This design was run with a modified .lib file in place of the original IHP SG13G2 PDK's. Gate delays, capacitances and power were changed (see the excerpt below), so these are not the results of the original IHP SG13G2. The PDK's .lef, .gds and wire RC files are unchanged.

<file path="src/rtl/phase_timer_pkg.sv">
// Shared types and helpers for the per-phase interval timer.
package phase_timer_pkg;

    typedef enum logic [1:0] {
        IDLE = 2'd0,
        RUN  = 2'd1,
        DONE = 2'd2
    } state_t;

    // Index width for n items; never below 1 so a 1-bit select always exists.
    function automatic int clog2_min1(input int n);
        return (n <= 2) ? 1 : $clog2(n);
    endfunction

    // Add two values and clamp the result to the largest width-bit value.
    function automatic logic [31:0] sat_add(input logic [31:0] a, input logic [31:0] b, input int width);
        logic [32:0] sum;
        logic [32:0] max_val;
        sum     = {1'b0, a} + {1'b0, b};
        max_val = (33'd1 << width) - 33'd1;
        return (sum > max_val) ? max_val[31:0] : sum[31:0];
    endfunction

endpackage

</file>
<file path="src/rtl/phase_timer_delay_mux.sv">
// Picks the delay slice for a phase index; indices past the last phase fall back to phase 0.
module phase_delay_mux
    import phase_timer_pkg::*;
#(
    parameter int NUM_PHASES = 4,
    parameter int CNT_W      = 4,
    parameter int PW         = 2
) (
    input  logic [PW-1:0]               sel,
    input  logic [NUM_PHASES*CNT_W-1:0] delays,
    output logic [PW-1:0]               eff_phase,
    output logic [CNT_W-1:0]            delay
);

    logic [CNT_W-1:0] slices [NUM_PHASES];

    generate
        for (genvar gi = 0; gi < NUM_PHASES; gi++) begin : g_slice
            assign slices[gi] = delays[gi*CNT_W +: CNT_W];
        end
    endgenerate

    // Default to phase 0; only an in-range index overrides it.
    always_comb begin
        eff_phase = '0;
        delay     = slices[0];
        for (int i = 1; i < NUM_PHASES; i++) begin
            if (sel == PW'(i)) begin
                eff_phase = sel;
                delay     = slices[i];
            end
        end
    end

endmodule

</file>
<file path="src/rtl/phase_timer.sv">
// Per-phase interval timer: times the FSM's current phase and pulses expire when it elapses.
// Optional green-extension support is compiled in with the PHASE_TIMER_EXTEND_EN macro.
module phase_timer
    import phase_timer_pkg::*;
#(
    parameter int NUM_PHASES  = 4,
    parameter int CNT_W       = 4,
    parameter int AUTO_RELOAD = 0,
    parameter int EXT_STEP    = 2,
    parameter int MAX_EXT     = 3
) (
    input  logic                                 clk,
    input  logic                                 reset,
    input  logic                                 enable,
    input  logic [clog2_min1(NUM_PHASES)-1:0]    phase,
    input  logic [NUM_PHASES*CNT_W-1:0]          delays,
    input  logic                                 ext_req,
    output logic [CNT_W-1:0]                     count,
    output logic [CNT_W-1:0]                     cur_delay,
    output logic [NUM_PHASES-1:0]                phase_onehot,
    output logic                                 expire,
    output logic                                 busy
);

    localparam int PW = clog2_min1(NUM_PHASES);

    state_t                state_reg, state_next;
    logic [CNT_W-1:0]      count_reg, count_next;
    logic [CNT_W-1:0]      cur_delay_reg, cur_delay_next;
    logic [PW-1:0]         phase_reg, phase_next;
    logic [NUM_PHASES-1:0] onehot_reg, onehot_next;
    logic                  expire_reg, expire_next;
    logic                  busy_reg, busy_next;

    logic [PW-1:0]    eff_phase;
    logic [CNT_W-1:0] sel_delay;
    logic             phase_change;
    logic             at_limit;
    logic             reload_due;

    phase_delay_mux #(
        .NUM_PHASES (NUM_PHASES),
        .CNT_W      (CNT_W),
        .PW         (PW)
    ) u_mux (
        .sel       (phase),
        .delays    (delays),
        .eff_phase (eff_phase),
        .delay     (sel_delay)
    );

    assign phase_change = (eff_phase != phase_reg);
    assign at_limit     = (count_reg == cur_delay_reg);
    // In auto-reload mode the edge after an expiry pulse restarts the phase,
    // which keeps expire a true one-cycle pulse even for a zero delay.
    assign reload_due   = (AUTO_RELOAD != 0) && expire_reg;

`ifdef PHASE_TIMER_EXTEND_EN
    localparam int EW = clog2_min1(MAX_EXT + 1);
    localparam logic [EW-1:0] MAX_EXT_L = EW'(MAX_EXT);

    logic [EW-1:0] ext_cnt_reg, ext_cnt_next;
    logic [31:0]   ext_sum;

    assign ext_sum = sat_add({{(32-CNT_W){1'b0}}, cur_delay_reg}, 32'(EXT_STEP), CNT_W);

    // Extension counter register, cleared on every load.
    always_ff @(posedge clk or negedge reset) begin
        if (!reset) ext_cnt_reg <= '0;
        else        ext_cnt_reg <= ext_cnt_next;
    end
`else
    logic unused_ext;
    assign unused_ext = ext_req | (EXT_STEP == 0) | (MAX_EXT == 0);
`endif

    // State and registered outputs.
    always_ff @(posedge clk or negedge reset) begin
        if (!reset) begin
            state_reg     <= IDLE;
            count_reg     <= '0;
            cur_delay_reg <= '0;
            phase_reg     <= '0;
            onehot_reg    <= '0;
            expire_reg    <= 1'b0;
            busy_reg      <= 1'b0;
        end else begin
            state_reg     <= state_next;
            count_reg     <= count_next;
            cur_delay_reg <= cur_delay_next;
            phase_reg     <= phase_next;
            onehot_reg    <= onehot_next;
            expire_reg    <= expire_next;
            busy_reg      <= busy_next;
        end
    end

    // Next-state decision; enable low dominates, then phase change, then expiry.
    always_comb begin
        state_next = state_reg;
        case (state_reg)
            IDLE: if (enable) state_next = RUN;
            RUN: begin
                if (!enable)
                    state_next = IDLE;
                else if (!phase_change && !reload_due && at_limit && (AUTO_RELOAD == 0))
                    state_next = DONE;
            end
            DONE: begin
                if (!enable)          state_next = IDLE;
                else if (phase_change) state_next = RUN;
            end
            default: state_next = IDLE;
        endcase
    end

    // Datapath and output next values.
    always_comb begin
        logic load;
        load           = 1'b0;
        count_next     = count_reg;
        cur_delay_next = cur_delay_reg;
        phase_next     = phase_reg;
        expire_next    = 1'b0;
`ifdef PHASE_TIMER_EXTEND_EN
        ext_cnt_next   = ext_cnt_reg;
`endif
        if (!enable) begin
            count_next     = '0;
            cur_delay_next = '0;
            phase_next     = '0;
`ifdef PHASE_TIMER_EXTEND_EN
            ext_cnt_next   = '0;
`endif
        end else begin
            case (state_reg)
                IDLE: load = 1'b1;
                RUN: begin
                    if (phase_change || reload_due) begin
                        load = 1'b1;
                    end else if (at_limit) begin
                        expire_next = 1'b1;
                    end else begin
                        count_next = count_reg + 1'b1;
`ifdef PHASE_TIMER_EXTEND_EN
                        if (ext_req && (ext_cnt_reg < MAX_EXT_L)) begin
                            cur_delay_next = ext_sum[CNT_W-1:0];
                            ext_cnt_next   = ext_cnt_reg + 1'b1;
                        end
`endif
                    end
                end
                DONE: if (phase_change) load = 1'b1;
                default: load = 1'b0;
            endcase
        end

        if (load) begin
            phase_next     = eff_phase;
            cur_delay_next = sel_delay;
            count_next     = '0;
`ifdef PHASE_TIMER_EXTEND_EN
            ext_cnt_next   = '0;
`endif
        end

        onehot_next = '0;
        if (state_next != IDLE) onehot_next[phase_next] = 1'b1;
        busy_next = (state_next == RUN);
    end

    assign count        = count_reg;
    assign cur_delay    = cur_delay_reg;
    assign phase_onehot = onehot_reg;
    assign expire       = expire_reg;
    assign busy         = busy_reg;

endmodule

</file>
<file path="config.mk">
export PLATFORM = ihp-sg13g2
export DESIGN_NAME = phase_timer
export DESIGN_NICKNAME = d
export VERILOG_FILES = /design/src/rtl/phase_timer_pkg.sv /design/src/rtl/phase_timer_delay_mux.sv /design/src/rtl/phase_timer.sv
export SDC_FILE = /design/constraint.sdc
export NUM_CORES = 1
export LEC_CHECK = 0
export ABC_AREA = 0
export BUFFER_PORTS_ARGS = -buffer_cell sg13g2_buf_4
export CAP_MARGIN = 10
export CORE_UTILIZATION = 25
export CTS_BUF_LIST = sg13g2_buf_2
export CTS_CLUSTER_DIAMETER = 60
export CTS_CLUSTER_SIZE = 6
export DETAILED_ROUTE_END_ITERATION = 7
export LIB_FILES = /design/modified/sg13g2_stdcell_typ_1p20V_25C.lib
export PLACE_DENSITY_LB_ADDON = 0.08
export SLEW_MARGIN = 20
export SYNTH_ARGS = -nofsm -noshare
export SYNTH_HDL_FRONTEND = slang
export SYNTH_HIERARCHICAL = 1
export SYNTH_SLANG_ARGS = --single-unit
</file>
<file path="constraint.sdc">
create_clock -name clk -period 1.26 [get_ports clk]
set_input_delay 0.252 -clock clk [delete_from_list [all_inputs] [get_ports clk]]
set_output_delay 0.252 -clock clk [all_outputs]
set_load 0.005 [all_outputs]
</file>
<file path="ihp-sg13g2_excerpts/config.mk">
# From ihp-sg13g2/config.mk (excerpt)
# The design's config.mk overrides what is set with ?=.
export DONT_USE_CELLS += \
sg13g2_lgcp_1 \
sg13g2_sighold \
sg13g2_slgcp_1 \
sg13g2_dfrbp_2
export MIN_ROUTING_LAYER    ?= Metal2
export MAX_ROUTING_LAYER    ?= Metal5
</file>
<file path="ihp-sg13g2_excerpts/tech.lef">
# From ihp-sg13g2/lef/sg13g2_tech.lef (excerpt)
LAYER Metal1
  TYPE ROUTING ;
  DIRECTION HORIZONTAL ;
  PITCH 0.42 ;
  WIDTH 0.16 ;
END Metal1
LAYER Metal2
  TYPE ROUTING ;
  DIRECTION VERTICAL ;
  PITCH 0.48 ;
  WIDTH 0.20 ;
END Metal2
LAYER Metal3
  TYPE ROUTING ;
  DIRECTION HORIZONTAL ;
  PITCH 0.42 ;
  WIDTH 0.20 ;
END Metal3
LAYER Metal4
  TYPE ROUTING ;
  DIRECTION VERTICAL ;
  PITCH 0.48 ;
  WIDTH 0.20 ;
END Metal4
LAYER Metal5
  TYPE ROUTING ;
  DIRECTION HORIZONTAL ;
  PITCH 0.42 ;
  WIDTH 0.20 ;
END Metal5
# From ihp-sg13g2/lef/sg13g2_stdcell.lef (excerpt)
SITE CoreSite
  CLASS CORE ;
  SIZE 0.48 BY 3.78 ;
END CoreSite
</file>
<file path="ihp-sg13g2_excerpts/setRC.tcl">
# From ihp-sg13g2/setRC.tcl (excerpt)
# kohm/um and pF/um, for estimates until the routed wires are extracted.
set_layer_rc -layer Metal2 -resistance 2.53519E-03 -capacitance 1.69121E-04
set_layer_rc -layer Metal3 -resistance 1.54329E-03 -capacitance 1.82832E-04
set_layer_rc -layer Metal4 -resistance 6.31424E-04 -capacitance 1.66454E-04
set_layer_rc -layer Metal5 -resistance 6.84051E-04 -capacitance 8.57431E-05
set_wire_rc -signal -resistance 2.07259E-03 -capacitance 1.73072E-04
set_wire_rc -clock -resistance 2.48603E-03 -capacitance 1.44812E-04
</file>
<file path="ihp-sg13g2_excerpts/modified/cells.lib">
/* modified .lib: these are not the original PDK's values */
/* An excerpt, not the whole library; the values are the modified ones that the flow read. Cells:
   for some kinds of gate, the type with the most total area after synthesis of the first run. Some
   cells of the worst setup path after layout of the first run are included. Some of that path's
   arcs have their delay table, with only the index points near the path's slews and loads. The
   other tables are samples, cut to their first index points. Other cells, attributes and tables are
   omitted. */
/* /design/modified/sg13g2_stdcell_typ_1p20V_25C.lib (modified) */
library (sg13g2_stdcell_typ_1p20V_25C) {
  delay_model : table_lookup;
  capacitive_load_unit (1,pf);
  leakage_power_unit : "1pW";
  time_unit : "1ns";
  voltage_unit : "1V";
  nom_voltage : 1.2;
  power_lut_template (POWER_7x7ds1) {
    variable_1 : input_transition_time;
    variable_2 : total_output_net_capacitance;
  }
  lu_table_template (TIMING_DELAY_7x7ds1) {
    variable_1 : input_net_transition;
    variable_2 : total_output_net_capacitance;
  }
  power_lut_template (passive_POWER_7x1ds1) {
    variable_1 : input_transition_time;
  }
  cell (sg13g2_a22oi_1) {
    area : 10.8486;
    cell_leakage_power : 315.224;
    pin (Y) {
      direction : "output";
      function : "!((A1*A2)+(B1*B2))";
      timing () {
        related_pin : "A1";
        timing_sense : negative_unate;
        timing_type : combinational;
        cell_rise (TIMING_DELAY_7x7ds1) {
          index_1 ("0.0186, 0.0966, 0.174");
          index_2 ("0.001, 0.0234");
          values ( \
            "0.037312, 0.128029", \
            "0.0565993, 0.151011", \
            "0.0680688, 0.17014" \
          );
        }
      }
      internal_power () {
        related_pin : "B2";
        rise_power (POWER_7x7ds1) {
          index_1 ("0.0186, 0.0966");
          index_2 ("0.001, 0.0234, 0.039");
          values ( \
            "0.00183103, 0.00200393, 0.00199558", \
            "0.00164366, 0.00184393, 0.00188668" \
          );
        }
      }
    }
    pin (A1) {
      direction : "input";
      capacitance : 0.00245185;
    }
    pin (A2) {
      direction : "input";
      capacitance : 0.0024456;
    }
    pin (B1) {
      direction : "input";
      capacitance : 0.00239992;
    }
    pin (B2) {
      direction : "input";
      capacitance : 0.00238216;
    }
  }
  cell (sg13g2_and2_1) {
    area : 9.072;
    cell_leakage_power : 169.26;
    pin (X) {
      direction : "output";
      function : "(A*B)";
      timing () {
        related_pin : "A";
        timing_sense : positive_unate;
        timing_type : combinational;
        cell_rise (TIMING_DELAY_7x7ds1) {
          index_1 ("0.0186, 0.0966, 0.174");
          index_2 ("0.001, 0.0234");
          values ( \
            "0.0603307, 0.122925", \
            "0.0896234, 0.153103", \
            "0.108846, 0.173077" \
          );
        }
      }
    }
    pin (A) {
      direction : "input";
      capacitance : 0.00266969;
    }
    pin (B) {
      direction : "input";
      capacitance : 0.00266293;
    }
  }
  cell (sg13g2_buf_16) {
    area : 45.36;
    cell_leakage_power : 2909.32;
    pin (X) {
      direction : "output";
      function : "A";
      timing () {
        related_pin : "A";
        timing_sense : positive_unate;
        timing_type : combinational;
        cell_rise (TIMING_DELAY_7x7ds1) {
          index_1 ("0.0186, 0.0966");
          index_2 ("0.001, 0.3744, 0.624");
          values ( \
            "0.0548502, 0.127343, 0.170523", \
            "0.0917378, 0.1654, 0.208489" \
          );
        }
      }
    }
    pin (A) {
      direction : "input";
      capacitance : 0.0153449;
    }
  }
  cell (sg13g2_dfrbpq_1) {
    area : 48.9888;
    cell_leakage_power : 602.409;
    pin (Q) {
      direction : "output";
      function : "IQ";
      timing () {
        related_pin : "CLK";
        timing_sense : non_unate;
        timing_type : rising_edge;
        cell_rise (TIMING_DELAY_7x7ds1) {
          index_1 ("0.0186, 0.0966, 0.174");
          index_2 ("0.001, 0.0234");
          values ( \
            "0.154749, 0.21934", \
            "0.191944, 0.257105", \
            "0.217356, 0.282398" \
          );
        }
      }
    }
    pin (CLK) {
      direction : "input";
      capacitance : 0.00265889;
      internal_power () {
        rise_power (passive_POWER_7x1ds1) {
          index_1 ("0.0186, 0.0966, 0.174");
          values ( \
            "0.00773276, 0.00746235, 0.00748083" \
          );
        }
      }
    }
    pin (D) {
      direction : "input";
      capacitance : 0.00136284;
    }
    pin (RESET_B) {
      direction : "input";
      capacitance : 0.00488319;
    }
    ff (IQ,IQN) {
      clear : "RESET_B'";
      clocked_on : "CLK";
      next_state : "D";
    }
  }
  cell (sg13g2_inv_1) {
    area : 5.4432;
    cell_leakage_power : 156.878;
    pin (Y) {
      direction : "output";
      function : "!(A)";
      timing () {
        related_pin : "A";
        timing_sense : negative_unate;
        timing_type : combinational;
        cell_rise (TIMING_DELAY_7x7ds1) {
          index_1 ("0.0186, 0.0966");
          index_2 ("0.001, 0.0234, 0.039");
          values ( \
            "0.0220042, 0.0908397, 0.137107", \
            "0.0426217, 0.136296, 0.184406" \
          );
        }
      }
    }
    pin (A) {
      direction : "input";
      capacitance : 0.00200722;
    }
  }
  cell (sg13g2_mux4_1) {
    area : 38.1024;
    cell_leakage_power : 1004.35;
    pin (X) {
      direction : "output";
      function : "(A0*(!S0*!S1))+(A1*(S0*!S1))+(A2*(!S0*S1))+(A3*(S0*S1))";
      timing () {
        related_pin : "A0";
        timing_sense : positive_unate;
        timing_type : combinational;
        cell_rise (TIMING_DELAY_7x7ds1) {
          index_1 ("0.0186, 0.0966, 0.174");
          index_2 ("0.001, 0.0234, 0.039");
          values ( \
            "0.120994, 0.191114, 0.230685", \
            "0.149992, 0.220231, 0.259817", \
            "0.174243, 0.245316, 0.28492" \
          );
        }
      }
      internal_power () {
        related_pin : "S1";
        rise_power (POWER_7x7ds1) {
          index_1 ("0.0186, 0.0966, 0.174");
          index_2 ("0.001, 0.0234, 0.039");
          values ( \
            "0.006321, 0.00657532, 0.00661416", \
            "0.00657039, 0.00687843, 0.00689866", \
            "0.00680155, 0.00703453, 0.00709573" \
          );
        }
      }
    }
    pin (A0) {
      direction : "input";
      capacitance : 0.00281022;
    }
    pin (A1) {
      direction : "input";
      capacitance : 0.00278734;
    }
    pin (A2) {
      direction : "input";
      capacitance : 0.00280886;
    }
    pin (A3) {
      direction : "input";
      capacitance : 0.00287124;
    }
    pin (S0) {
      direction : "input";
      capacitance : 0.00833127;
    }
    pin (S1) {
      direction : "input";
      capacitance : 0.00506823;
    }
  }
  cell (sg13g2_nand3_1) {
    area : 9.072;
    cell_leakage_power : 185.704;
    pin (Y) {
      direction : "output";
      function : "!(A*B*C)";
      timing () {
        related_pin : "B";
        timing_sense : negative_unate;
        timing_type : combinational;
        cell_fall (TIMING_DELAY_7x7ds1) {
          index_1 ("0.0186, 0.0966, 0.174, 0.3294");
          index_2 ("0.001, 0.0234");
          values ( \
            "0.0549142, 0.194302", \
            "0.0816799, 0.229757", \
            "0.09933, 0.262249", \
            "0.123128, 0.317783" \
          );
        }
      }
    }
    pin (A) {
      direction : "input";
      capacitance : 0.00282217;
    }
    pin (B) {
      direction : "input";
      capacitance : 0.0029493;
    }
    pin (C) {
      direction : "input";
      capacitance : 0.00291959;
    }
  }
  cell (sg13g2_nor2b_1) {
    area : 9.072;
    cell_leakage_power : 315.224;
    pin (Y) {
      direction : "output";
      function : "!(A+!B_N)";
    }
    pin (A) {
      direction : "input";
      capacitance : 0.00239725;
    }
    pin (B_N) {
      direction : "input";
      capacitance : 0.00185806;
    }
  }
  cell (sg13g2_nor4_1) {
    area : 10.8864;
    pin (Y) {
      direction : "output";
      function : "!(A+B+C+D)";
      timing () {
        related_pin : "B";
        timing_sense : negative_unate;
        timing_type : combinational;
        cell_rise (TIMING_DELAY_7x7ds1) {
          index_1 ("0.0186, 0.0966, 0.174");
          index_2 ("0.001, 0.0234");
          values ( \
            "0.116522, 0.396707", \
            "0.142837, 0.424312", \
            "0.160435, 0.446367" \
          );
        }
      }
    }
    pin (A) {
      direction : "input";
      capacitance : 0.00244913;
    }
    pin (B) {
      direction : "input";
      capacitance : 0.00246246;
    }
    pin (C) {
      direction : "input";
      capacitance : 0.00243731;
    }
    pin (D) {
      direction : "input";
      capacitance : 0.00232272;
    }
  }
  cell (sg13g2_o21ai_1) {
    area : 9.072;
    cell_leakage_power : 203.89;
    pin (Y) {
      direction : "output";
      function : "!((A1+A2)*B1)";
      timing () {
        related_pin : "A1";
        timing_sense : negative_unate;
        timing_type : combinational;
        cell_rise (TIMING_DELAY_7x7ds1) {
          index_1 ("0.0186, 0.0966");
          index_2 ("0.001, 0.0234, 0.039");
          values ( \
            "0.0534732, 0.178902, 0.264787", \
            "0.0762786, 0.204826, 0.290938" \
          );
        }
      }
    }
    pin (A1) {
      direction : "input";
      capacitance : 0.00323669;
    }
    pin (A2) {
      direction : "input";
      capacitance : 0.00320698;
    }
    pin (B1) {
      direction : "input";
      capacitance : 0.00308124;
    }
  }
  cell (sg13g2_or3_1) {
    area : 12.7008;
    cell_leakage_power : 147.527;
    pin (X) {
      direction : "output";
      function : "(A+B+C)";
      timing () {
        related_pin : "A";
        timing_sense : positive_unate;
        timing_type : combinational;
        cell_rise (TIMING_DELAY_7x7ds1) {
          index_1 ("0.0186, 0.0966");
          index_2 ("0.001, 0.0234");
          values ( \
            "0.0690753, 0.141451", \
            "0.112823, 0.18562" \
          );
        }
      }
    }
    pin (A) {
      direction : "input";
      capacitance : 0.00243858;
    }
    pin (B) {
      direction : "input";
      capacitance : 0.00237597;
    }
    pin (C) {
      direction : "input";
      capacitance : 0.0022589;
    }
  }
  cell (sg13g2_xnor2_1) {
    area : 14.5152;
    cell_leakage_power : 389.534;
    pin (Y) {
      direction : "output";
      function : "!(A^B)";
      timing () {
        related_pin : "B";
        timing_sense : non_unate;
        timing_type : combinational;
        cell_rise (TIMING_DELAY_7x7ds1) {
          index_1 ("0.0186, 0.0966, 0.174");
          index_2 ("0.001, 0.0234");
          values ( \
            "0.04714, 0.18021", \
            "0.0754391, 0.216223", \
            "0.0931871, 0.250497" \
          );
        }
      }
    }
    pin (A) {
      direction : "input";
      capacitance : 0.00494718;
    }
    pin (B) {
      direction : "input";
      capacitance : 0.00447771;
    }
  }
}
</file>
Results with the modified .lib:
### Word level (Yosys, flattened, before mapping)

Index checks and enable logic that the tools add are counted.

* flip-flop bits (word level): 18
* bits in latches: 0
* RAM bits: 0
* bits in read-only memories: 0
* input port bits: 22
* output and inout port bits: 14
* word-level logic and storage cells: 60
* memories: 0

* $add $sub $neg: 1
* multiply operators: 0
* div/mod/pow operators: 0
* $lt $le $gt $ge: 2
* equality and inequality tests: 12
* shifts and indexed selects: 0
* multiplexer cells: 31
* bitwise operators: 0
* reductions and logical operators: 7

Operators with widths (count)
* $mux 4: 11
* $mux 2: 10
* $mux 1: 7
* $eq 2x1->1 const B: 3
* $eq 2x2->1 const B: 3
* $ne 3x2->1 const B: 2
* $pmux 2 s3: 1
* $add 4x1->4 const B: 1
* $eq 4x4->1: 1
* $lt 2x3->1 const B: 1
* $ne 3x1->1 const B: 1
* $reduce_and 3->1: 1
* $demux 1 s2: 1
* $ge 2x1->1 const B: 1
* $logic_and 1x1->1: 2
* $logic_not 2->1: 1
* $ne 2x1->1 const B: 1
* $ne 2x2->1: 1
* $pmux 1 s2: 1
* $reduce_bool 2->1: 1
* $reduce_or 2->1: 1
* $logic_not 1->1: 1

### Longest topological paths before layout

Gate-level depths: netlist of the first run.

* depth in word-level cells: 14
* mapped depth: 6
* mapped depth without buffers: 4

### Modules after synthesis

Netlist of the first run, hierarchy kept.

Modules (own cells, without submodules)
* phase_timer: instances 1, cells each 114, area an instance 1806.8 sq um, sequential area each 832.8 sq um
* phase_delay_mux: instances 1, cells each 7, area an instance 190.5 sq um, sequential area each 0.0 sq um

### Worst setup path after synthesis of the first run

No wires, ideal clock.

* path kind: input -> register
* from: input port phase[0]
* to: register count_reg[0], in the netlist count[0]
* setup time: 0.138 ns
* data arrival time: 0.852 ns
* required time: 1.122 ns
* setup slack: 0.269 ns
* cell stages on the path: 5
* buffers on the path: 1
* cells stage by stage: buf_1 -> xor2_1 -> nor3_1 -> nor2_1 -> nor4_1

* longest elaborated chain between the ends: 10
* elaborated cells on any way between the ends: 15
* classes of those cells: eq/ne: 7; mux: 7; reduce/logical: 1

Ends and longest elaborated chain
* start: declaration: line phase_timer.sv:15 `input logic [clog2_min1(NUM_PHASES)-1:0] phase,`
* $eq 2x1->1: line phase_timer_delay_mux.sv:28 `if (sel == PW'(i)) begin`
* $mux 2 (2 in a row): line phase_timer_delay_mux.sv:28
* $mux 2 *: line phase_timer_delay_mux.sv:28
* $ne 2x2->1 *: line phase_timer.sv:52 `assign phase_change = (eff_phase != phase_reg);`
* $mux 1: line phase_timer.sv:139, phase_timer.sv:153
* $pmux 1 s2: line phase_timer.sv:136 `case (state_reg)`
* $mux 1: line phase_timer.sv:128 `if (!enable) begin`
* $ne 3x1->1 (no line) / $ne 3x2->1 (equally long branches)
* $reduce_and 3->1 (no line)
* end signal: assignment: line phase_timer.sv:89 `count_reg <= count_next;`
* end: declaration: line phase_timer.sv:28 `logic [CNT_W-1:0] count_reg, count_next;`

Every way passes the cells marked *; elsewhere a longest branch is shown, timed or not.
A chain may end at the register's enable or synchronous reset.

### Worst setup path after layout of the first run

* from: register cur_delay_reg[3], in the netlist cur_delay[3]
* to: register count_reg[0], in the netlist count[0]

* longest elaborated chain between the ends: 3

Ends and longest elaborated chain
* start: declaration: line phase_timer.sv:29 `logic [CNT_W-1:0] cur_delay_reg, cur_delay_next;`
* start signal: assignment: line phase_timer.sv:90 `cur_delay_reg <= cur_delay_next;`
* $eq 4x4->1: line phase_timer.sv:53 `assign at_limit = (count_reg == cur_delay_reg);`
* $ne 3x2->1 (no line)
* $reduce_and 3->1 (no line)

Every way passes these cells.

### The excerpt's cells in the synthesized netlist of the first run

Instances and area
* dfrbpq_1: count 17, area of all instances 832.8 sq um
* mux4_1: count 4, area of all instances 152.4 sq um
* a22oi_1: count 10, area of all instances 108.5 sq um
* xnor2_1: count 6, area of all instances 87.1 sq um
* and2_1: count 7, area of all instances 63.5 sq um
* nand3_1: count 6, area of all instances 54.4 sq um
* nor2b_1: count 6, area of all instances 54.4 sq um
* o21ai_1: count 6, area of all instances 54.4 sq um
* buf_16: count 1, area of all instances 45.4 sq um
* inv_1: count 8, area of all instances 43.5 sq um
* nor4_1: count 3, area of all instances 32.7 sq um
* or3_1: count 1, area of all instances 12.7 sq um
* other types (13): count 46, area of all instances 455.4 sq um
* total: count 121, area of all instances 1997.3 sq um

### Slew, load and delay along the final worst setup path of the first run

With extracted wires. A load is pins plus wire; the timer also models wire resistance, so a delay can differ from the table's value at that load.

* path kind: register -> register
* clock arrival at the launching flip-flop: 0.1795 ns

Arc by arc
* dfrbpq_1: pins CLK to Q, edges rise to rise, input wire delay 0.0000 ns, slew at the input 0.0594 ns, fanout 4, load capacitance 0.0184 pF, cell delay 0.2247 ns
* xnor2_1: pins B to Y, edges rise to rise, input wire delay 0.0001 ns, slew at the input 0.0817 ns, fanout 4, load capacitance 0.0146 pF, cell delay 0.1547 ns
* nand3_1: pins B to Y, edges rise to fall, input wire delay 0.0002 ns, slew at the input 0.1496 ns, fanout 5, load capacitance 0.0201 pF, cell delay 0.2285 ns
* nor2b_1: pins B_N to Y, edges fall to fall, input wire delay 0.0003 ns, slew at the input 0.2043 ns, fanout 1, load capacitance 0.0039 pF, cell delay 0.1323 ns
* nor4_1: pins B to Y, edges fall to rise, input wire delay 0.0000 ns, slew at the input 0.0353 ns, fanout 1, load capacitance 0.0036 pF, cell delay 0.1553 ns

* data arrival time: 1.0756 ns
* required time: 1.2922 ns
* setup slack: 0.2166 ns

Results with the modified .lib:
==> results.tsv, run 1 <==
stage	metric	value	unit
synth	register area share after synthesis	0.417	
cells_and_area	final core occ	0.331	
power_and_ir_drop	total net switching power	0.000243	W
die	die area	0.0155	mm2
sta	setup_tns	0	ps
route	TritonRoute pass-1 iters	3	
die	Die Height	124	um
worst_hold_path	Worst Hold Class	in -> reg	
worst_setup_path	critical path capture point type	flip-flop	
synth	FF+latch count, synth	17	
synth	Syn. warnings	4	
synth	post-synth cell types	25	
clock_network	post-CTS setup buffer count	0	
global_routing	Metal4 Use GR	0	
power_and_ir_drop	Int Power	0.000747	W
sta	final hold vios	0	
global_routing	initial antenna violation count	0	
power_and_ir_drop	Worst VDD drop	2.62	mV
power_and_ir_drop	sequential power share	0.562	
clock_network	TritonCTS clock tree	done	
cells_and_area	Filler Cells Inserted	514	
synth	cells after synthesis	121	
power_and_ir_drop	Pwr Density	388	mW/mm2
sta	minimum clock period	1040	ps
worst_setup_path	CP max stage cell	nand3_1	
synth	Avg Inst Size Synth	16.5	um2
die	Tap Count	0	
synth	multiplexer share of the synthesized area	0.0763	
cells_and_area	Diodes inserted	0	
clock_network	Clock Latency Late Sink	180	ps
worst_setup_path	CP required	1290	ps
sta	RSZ-0062 raised after global routing	no	
sta	Worst Skew	6.57	ps
die	initial core utilization	0.259	
power_and_ir_drop	switching part of the total	0.245	
place	dpl hpwl	3680	um
sta	crit share post-route	0.828	
worst_setup_path	Crit Path Max Fanout	5	
route	Via Count	1036	
die	IO Pins	36	
run_status	status	complete, no violations	
cells_and_area	final layout net count	190	
synth	post-synthesis simple-gate area fraction	0.232	
global_routing	most used routing layer	Metal2	
synth	post-synthesis xor/xnor area fraction	0.0581	
synth	Mapped Area	0.00200	mm2
die	Core Region	0.00772	mm2
sta	Final setup viols	0	
place	Inst Count DP	161	
cells_and_area	Area Overhead vs Synth	27.8	%
die	Row Count	23	
route	DRT iter0 DRCs	48	
cells_and_area	commonest non-fill, non-tap cell in the layout	buf_4	
flow_run	max_cap viols	0	
worst_setup_path	WP data arrival	1080	ps
cells_and_area	post-route insts no fill	169	
worst_setup_path	CP Cell Sequence	xnor2_1 > nand3_1 > nor2b_1 > nor4_1	
cells_and_area	area of all sequential standard cells	833	um2
route	Vias per Instance	6.13	
route	Residual DRC	0	
power_and_ir_drop	Clk pwr share	0.235	
route	wire length per cell	26.4	um
global_routing	vias in the first global route	1149	
synth	main combinational cell family by area after synthesis	simple AND/OR/NAND/NOR gates	
sta	max-slew violations	0	
clock_network	CTS buffer count	5	
clock_network	total clock sinks	17	
die	die width	124	um
cells_and_area	share of cells above drive strength 1	0.249	
power_and_ir_drop	LEAKAGE	750	nW
global_routing	GR Metal3 Demand/Resource	0.0743	
power_and_ir_drop	Logic pwr share	0.203	
synth	syn nets	143	
worst_setup_path	crit-path max cell delay	230	ps
route	routed wire length	4460	um
worst_setup_path	CP Launch Type	flip-flop	
route	residual antenna-violating net count after detailed routing	0	
cells_and_area	commonest non-fill, non-tap cells in the layout	34 x buf_4, 17 x dfrbpq_1, 13 x buf_1	
synth	post-synthesis compound-gate area fraction	0.142	
power_and_ir_drop	total power	0.000991	W
worst_setup_path	Top delay family on crit path	simple AND/OR/NAND/NOR gates	
worst_setup_path	Crit Path Class	reg -> reg	
clock_network	clock-pin slew on the worst setup and hold paths	60	ps
sta	Tightest Pin Transition	253	ps
clock_network	Root Buffer	buf_2	
global_routing	GRT Resource Usage Total	0.0434	
clock_network	Post-CTS Hold Buffers	0	
clock_network	CTS Buffer Depth	2	
sta	worst slew margin relative to its limit	0.899	
clock_network	H-Tree Depth	2	
global_routing	GRT overflow	0	
global_routing	Metal2 Track Usage GR	0.102	
worst_setup_path	WP buf/inv	0	
global_routing	first-pass GRT wire length	7380	um
global_routing	largest net degree at the start of global routing	9	
clock_network	post-cts resize count	0	
sta	Max Clock Freq	0.958	GHz
place	GPL Wtd Cong	0.563	
cells_and_area	area of the multi-input gates	0.00102	mm2
place	IO buf count	34	
sta	max-fanout violation count	0	
power by group through the flow:
| stage | Clock (W) | Combinational (W) | Sequential, W |
|---|---|---|---|
| finish | 0.000233 | 0.000201 | 0.000557 |
| global route | 0.000275 | 0.000229 | 0.000560 |
| CTS | 0.000248 | 0.000204 | 0.000557 |
| detailed placement | 0 | 0.000204 | 0.000565 |
| global placement | 0 | 0.000200 | 0.000565 |
| floorplan | 0 | 0.000112 | 0.000557 |
per-stage QoR:
step	cell area, um2	setup slack [ps]	hold slack, ps
6_report	2550	217	227
5_1_grt	2550	65.6	209
4_1_cts	2550	220	215
3_5_place_dp	2480	182	314
3_3_place_gp	2480	191	306
2_1_floorplan	2000	269	288
cells in the mapped netlist:
library cell  number  share of area
dfrbpq_1          17           0.42
a22oi_1           10          0.054
inv_1              8          0.022
a21oi_1            7          0.032
and2_1             7          0.032
nand2_1            7          0.025
nand3_1            6          0.027
nor2b_1            6          0.027
o21ai_1            6          0.027
xnor2_1            6          0.044
buf_1              5          0.018
nor2_1             5          0.018
nor3_1             5          0.023
a221oi_1           4          0.029
and3_1             4          0.025
mux4_1             4          0.076
nor4_1             3          0.016
nand2b_1           2         0.0091
nand4_1            2          0.011
xor2_1             2          0.015
buf_16             1          0.023
buf_8              1          0.012
nand3b_1           1         0.0064
or2_1              1         0.0045
or3_1              1         0.0064
kinds of logic (layout without fill, tap and decap cells):
family,after synthesis,count (layout)
and+or+nand+nor,50,50
AOI/OAI and AO/OA,27,27
DFF,17,17
buffers and inverters,15,63
xor gates and xnor gates,8,8
muxes,4,4
routing by layer:
layer | routed length, um | share of wire | vias up
Metal5 | 0 | 0 | -
Metal3 | 2170 | 0.49 | 10
Metal1 | - | - | 552
Metal4 | 37 | 0.0083 | 0
Metal2 | 2250 | 0.50 | 474
area by class of cell:
type                            count  share of cell area
Multi-Input combinational cell     89               0.398
Inverter                            8              0.0171
Clock buffer                        8              0.0284
Timing Repair Buffer               47               0.230
Sequential cell                    17               0.326
worst paths after layout:
check                      cells after the start                       end                     start  slack, ps
max                                            4      count[0]$_DFFE_PN0P_  cur_delay[3]$_DFFE_PN0P_        220
min                                            2    state_reg[1]$_DFF_PN0_                    enable        230
max reg2reg                                    4      count[0]$_DFFE_PN0P_  cur_delay[3]$_DFFE_PN0P_        220
min reg2reg                                    2  cur_delay[3]$_DFFE_PN0P_  cur_delay[3]$_DFFE_PN0P_        330
max in group asynchronous                      2            busy$_DFF_PN0_                     reset        710
min in group asynchronous                      1  cur_delay[2]$_DFFE_PN0P_                     reset        260
Power figures use the tool's default switching activity.
==> run 2, diff against run 1 <==
Clock period 1.26 ns to 0.9 ns, I/O delays scaled along.
Results with the modified .lib:
==> results.tsv, run 2 (same netlist as run 1, synthesis figures left out) <==
stage	metric	value	unit
sta	Tightest Pin Transition	195	ps
sta	max-slew violations	0	
die	Tap Count	0	
sta	crit share post-route	0.995	
sta	worst slew margin relative to its limit	0.922	
route	routed wire length	4680	um
worst_setup_path	Crit path depth	6	
global_routing	most used routing layer	Metal2	
clock_network	total clock sinks	17	
route	Residual DRC	0	
worst_setup_path	Crit Path Class	reg -> reg	
power_and_ir_drop	Pwr Density	516	mW/mm2
worst_setup_path	reg-to-reg endpoint	cur_delay[3]$_DFFE_PN0P_	
sta	RSZ-0062 raised after global routing	yes	
cells_and_area	commonest non-fill, non-tap cell in the layout	buf_4	
cells_and_area	final layout net count	217	
power_and_ir_drop	LEAKAGE	716	nW
place	GPL Wtd Cong	0.588	
clock_network	TritonCTS clock tree	done	
worst_setup_path	CP max stage cell	dfrbpq_2	
worst_setup_path	CP Cell Sequence	buf_1 > xor2_1 > o21ai_1 > buf_1 > a22oi_1 > a21oi_1	
global_routing	largest net degree at the start of global routing	9	
place	IO buf count	34	
global_routing	first-pass GRT wire length	7460	um
clock_network	Clock Latency Late Sink	180	ps
cells_and_area	post-route cell area	0.00284	mm2
run_status	status	complete, no violations	
global_routing	GRT overflow	0	
sta	final hold vios	0	
route	Metal2 WL	2470	um
worst_setup_path	Crit Path Max Fanout	4	
die	Row Count	23	
sta	post-route worst setup slack	4.93	ps
route	DRT iter0 DRCs	32	
sta	minimum clock period	895	ps
worst_setup_path	WP buf/inv	2	
route	wire length on Metal3	2210	um
sta	Final setup viols	0	
route	wire length per cell	23.9	um
clock_network	clock-pin slew on the worst setup and hold paths	60	ps
route	Metal4 WL post-DR	0	um
sta	Worst Skew	10.4	ps
global_routing	Metal4 Use GR	0	
worst_setup_path	CP Launch Type	flip-flop	
cells_and_area	Diodes inserted	0	
sta	max-fanout violation count	0	
clock_network	Root Buffer	buf_2	
die	Core Region	0.00772	mm2
place	dpl hpwl	3840	um
route	TritonRoute pass-1 iters	4	
worst_setup_path	CP required	970	ps
global_routing	GR Metal3 Demand/Resource	0.0725	
flow_run	max_cap viols	0	
route	Via Count	1083	
sta	setup_tns	0	ps
worst_setup_path	critical path capture point type	flip-flop	
global_routing	GRT Resource Usage Total	0.0442	
sta	Max Clock Freq	1.12	GHz
route	Vias per Instance	5.53	
die	die area	0.0155	mm2
worst_setup_path	reg2reg start	phase_reg[1]$_DFF_PN0_	
worst_setup_path	r2r worst-path depth	6	
worst_setup_path	WP data arrival	960	ps
clock_network	Post-CTS Hold Buffers	0	
worst_hold_path	Worst Hold Class	in -> async	
global_routing	initial antenna violation count	0	
clock_network	CTS Buffer Depth	2	
die	IO Pins	36	
die	Die Height	124	um
global_routing	Metal2 Track Usage GR	0.109	
worst_setup_path	most frequent CP cell	buf_1	
die	initial core utilization	0.259	
route	residual antenna-violating net count after detailed routing	0	
worst_setup_path	crit-path max cell delay	190	ps
die	die width	124	um
place	area of placed instances	0.00270	mm2
place	pre-CTS WS	-76.7	ps
clock_network	H-Tree Depth	2	
clock_network	CTS buffer count	5	
cells_and_area	commonest non-fill, non-tap cells in the layout	36 x buf_4, 27 x buf_1, 19 x buf_2	
power_and_ir_drop	Worst VDD drop	8.46	mV
cells_and_area	Area Overhead vs Synth	42.0	%
cells_and_area	share of cells above drive strength 1	0.352	
worst_setup_path	Top delay family on crit path	compound AO/OA/AOI/OAI gates	
worst_setup_path	R2R setup slack	5	ps
global_routing	vias in the first global route	1159	
[run 2: changes by cell type in the layout (fill, tap and decap cells not counted), moves of 2 or more]
cell,change
buf_1,+14
buf_2,+11
buf_4,+2
dfrbpq_1,-8
dfrbpq_2,+8
nor4_1,-2
nor4_2,+2
[run 2: layout make-up]
type	count	area, um2
Fill cell	505	4880
Inverter	8	45.4
Clock buffer	8	72.6
Multi-Input combinational cell	89	1050
Timing Repair Buffer	74	818
Sequential cell	17	847
[run 2: layer usage]
layer,vias up,part of all wire
Metal1,605,-
Metal2,478,0.53
Metal3,0,0.47
Metal4,0,0
Metal5,-,0
[run 2: worst max path at each step]
stage | start | to | slack [ps]
2_1_floorplan | state_reg[1]$_DFF_PN0_ | count[2]$_DFFE_PN0P_ | -20
3_3_place_gp | phase[1] | count[3]$_DFFE_PN0P_ | -60
3_5_place_dp | phase[1] | cur_delay[3]$_DFFE_PN0P_ | -80
4_1_cts | busy$_DFF_PN0_ | cur_delay[0]$_DFFE_PN0P_ | 10
5_1_grt | cur_delay[3]$_DFFE_PN0P_ | count[0]$_DFFE_PN0P_ | -50
6_report | phase_reg[1]$_DFF_PN0_ | cur_delay[3]$_DFFE_PN0P_ | 5
[run 2: through the flow]
step	std cells	hold slack [ps]	utilization	power, W
after floorplan	121	276	-	0.000939
after global placement	186	356	0.349	0.00112
after detailed placement	186	364	0.349	0.00112
after CTS	194	164	0.359	0.00146
after global routing	196	142	0.367	0.00155
final	196	169	0.367	0.00146
[run 2: power breakdown]
part	switching [W]	internal, W	total (W)
Sequential	0.0000173	0.000751	0.000768
Clock	0.000184	0.000155	0.000339
Combinational	0.000169	0.000186	0.000355
Total	0.000371	0.00109	0.00146
[run 2: worst register-to-register path: cells and delay by family (launching register included)]
| kind | cells | stage delay (ps) |
|---|---|---|
| XOR/XNOR | 1 | 120 |
| flip-flops | 1 | 190 |
| buffers and inverters | 2 | 220 |
| AO/OA/AOI/OAI | 3 | 260 |
[run 2: what timing repair did]
item                       4_1_cts  5_1_grt
setup endpoints to repair        0       12
setup buffers                    0        2
resized for setup                0       17
==> run 3, diff against run 2 <==
Settings changed: PLACE_DENSITY_LB_ADDON 0.08 to 0.25.
Results with the modified .lib:
==> results.tsv, run 3 (same netlist as run 1, synthesis figures left out) <==
stage	metric	value	unit
clock_network	Clock Latency Late Sink	190	ps
global_routing	vias in the first global route	1122	
sta	Tightest Pin Transition	179	ps
worst_setup_path	Crit Path Max Fanout	4	
clock_network	CTS Buffer Depth	2	
sta	Worst Skew	7.46	ps
global_routing	initial antenna violation count	0	
route	Metal2 WL	2640	um
route	Via Count	1088	
global_routing	GRT overflow	0	
global_routing	Metal4 Use GR	0	
global_routing	Metal2 Track Usage GR	0.119	
worst_setup_path	CP Launch Type	flip-flop	
route	Metal4 WL post-DR	121	um
sta	RSZ-0062 raised after global routing	yes	
worst_setup_path	R2R setup slack	50	ps
worst_hold_path	Worst Hold Class	in -> reg	
worst_setup_path	Crit Path Class	reg -> reg	
die	Tap Count	0	
power_and_ir_drop	Pwr Density	516	mW/mm2
clock_network	TritonCTS clock tree	done	
sta	worst slew margin relative to its limit	0.929	
route	Residual DRC	0	
sta	Final setup viols	0	
cells_and_area	post-route cell area	0.00281	mm2
die	Row Count	23	
cells_and_area	area of the multi-input gates	0.00106	mm2
global_routing	largest net degree at the start of global routing	9	
place	GPL Wtd Cong	0.563	
clock_network	total clock sinks	17	
clock_network	H-Tree Depth	2	
route	residual antenna-violating net count after detailed routing	0	
route	wire length on Metal3	1860	um
sta	final hold vios	0	
sta	max-fanout violation count	0	
cells_and_area	commonest non-fill, non-tap cells in the layout	35 x buf_4, 28 x buf_1, 14 x buf_2	
clock_network	clock-pin slew on the worst setup and hold paths	60	ps
cells_and_area	Diodes inserted	0	
worst_setup_path	critical path capture point type	flip-flop	
worst_setup_path	CP required	970	ps
route	DRT iter0 DRCs	51	
sta	post-route worst setup slack	50.7	ps
flow_run	max_cap viols	0	
place	area of placed instances	0.00262	mm2
die	Core Region	0.00772	mm2
global_routing	most used routing layer	Metal2	
sta	max-slew violations	0	
place	IO buf count	34	
global_routing	GRT Resource Usage Total	0.0429	
power_and_ir_drop	LEAKAGE	712	nW
route	TritonRoute pass-1 iters	4	
worst_setup_path	WP data arrival	920	ps
global_routing	first-pass GRT wire length	7380	um
cells_and_area	share of cells above drive strength 1	0.339	
die	IO Pins	36	
run_status	status	complete, no violations	
die	die width	124	um
sta	Max Clock Freq	1.18	GHz
cells_and_area	final layout net count	213	
power_and_ir_drop	Worst VDD drop	6.01	mV
die	initial core utilization	0.259	
cells_and_area	commonest non-fill, non-tap cell in the layout	buf_4	
sta	minimum clock period	849	ps
cells_and_area	Filler Cells Inserted	515	
place	dpl hpwl	3770	um
clock_network	Root Buffer	buf_2	
route	wire length per cell	24.0	um
route	routed wire length	4620	um
die	Die Height	124	um
route	Vias per Instance	5.67	
sta	crit share post-route	0.944	
cells_and_area	area of all sequential standard cells	847	um2
die	die area	0.0155	mm2
global_routing	GR Metal3 Demand/Resource	0.0602	
cells_and_area	Area Overhead vs Synth	40.8	%
clock_network	CTS buffer count	5	
clock_network	Post-CTS Hold Buffers	0	
place	pre-CTS WS	-15.8	ps
run 3: layout make-up:
| type | instances | share of cell area |
|---|---|---|
| clock buffer | 8 | 0.0258 |
| inverter | 8 | 0.0168 |
| multi-input combinational | 89 | 0.375 |
| sequential | 17 | 0.301 |
| timing repair buffer | 70 | 0.281 |
run 3: stage by stage:
| step | hold WS (ps) | instances | util | power [W] | setup TNS [ps] |
|---|---|---|---|---|---|
| final | 169 | 192 | 0.364 | 0.00145 | 0 |
| after global routing | 147 | 192 | 0.364 | 0.00155 | -95.0 |
| after CTS | 156 | 184 | 0.350 | 0.00145 | 0 |
| after detailed placement | 313 | 175 | 0.339 | 0.00110 | -30.7 |
| after global placement | 306 | 175 | 0.339 | 0.00109 | 0 |
| after floorplan | 276 | 121 | - | 0.000939 | -16.6 |
run 3: critical path, cell delays in order, from the launching register on:
cell	delay (ps)
dfrbpq_2	190
buf_2	80
nor2b_1	110
nand4_1	160
o21ai_1	110
and2_1	90
run 3: power breakdown:
group	switching (W)	internal (W)
combinational	0.000162	0.000178
clock	0.000183	0.000155
sequential	0.0000195	0.000752
run 3: final timing paths:
| path | cells past startpoint | start | to |
|---|---|---|---|
| max in group asynchronous | 2 | reset | phase_reg[1]$_DFF_PN0_ |
| min in group asynchronous | 1 | reset | state_reg[1]$_DFF_PN0_ |
| min reg2reg | 2 | phase_reg[0]$_DFF_PN0_ | phase_reg[0]$_DFF_PN0_ |
| min | 2 | enable | state_reg[1]$_DFF_PN0_ |
| max reg2reg | 5 | state_reg[1]$_DFF_PN0_ | state_reg[1]$_DFF_PN0_ |
| max | 5 | state_reg[1]$_DFF_PN0_ | state_reg[1]$_DFF_PN0_ |
run 3: timing repair:
action / 4_1_cts / 5_1_grt
pin swaps: 1 / 12
endpoints found under the setup margin: 2 / 9
resized for setup: 3 / 14
setup buffers: 1 / 8
run 3: routing by layer:
| layer | up-vias | part of all wire |
|---|---|---|
| Metal5 | - | 0 |
| Metal4 | 0 | 0.026 |
| Metal3 | 28 | 0.40 |
| Metal2 | 465 | 0.57 |
| Metal1 | 595 | - |
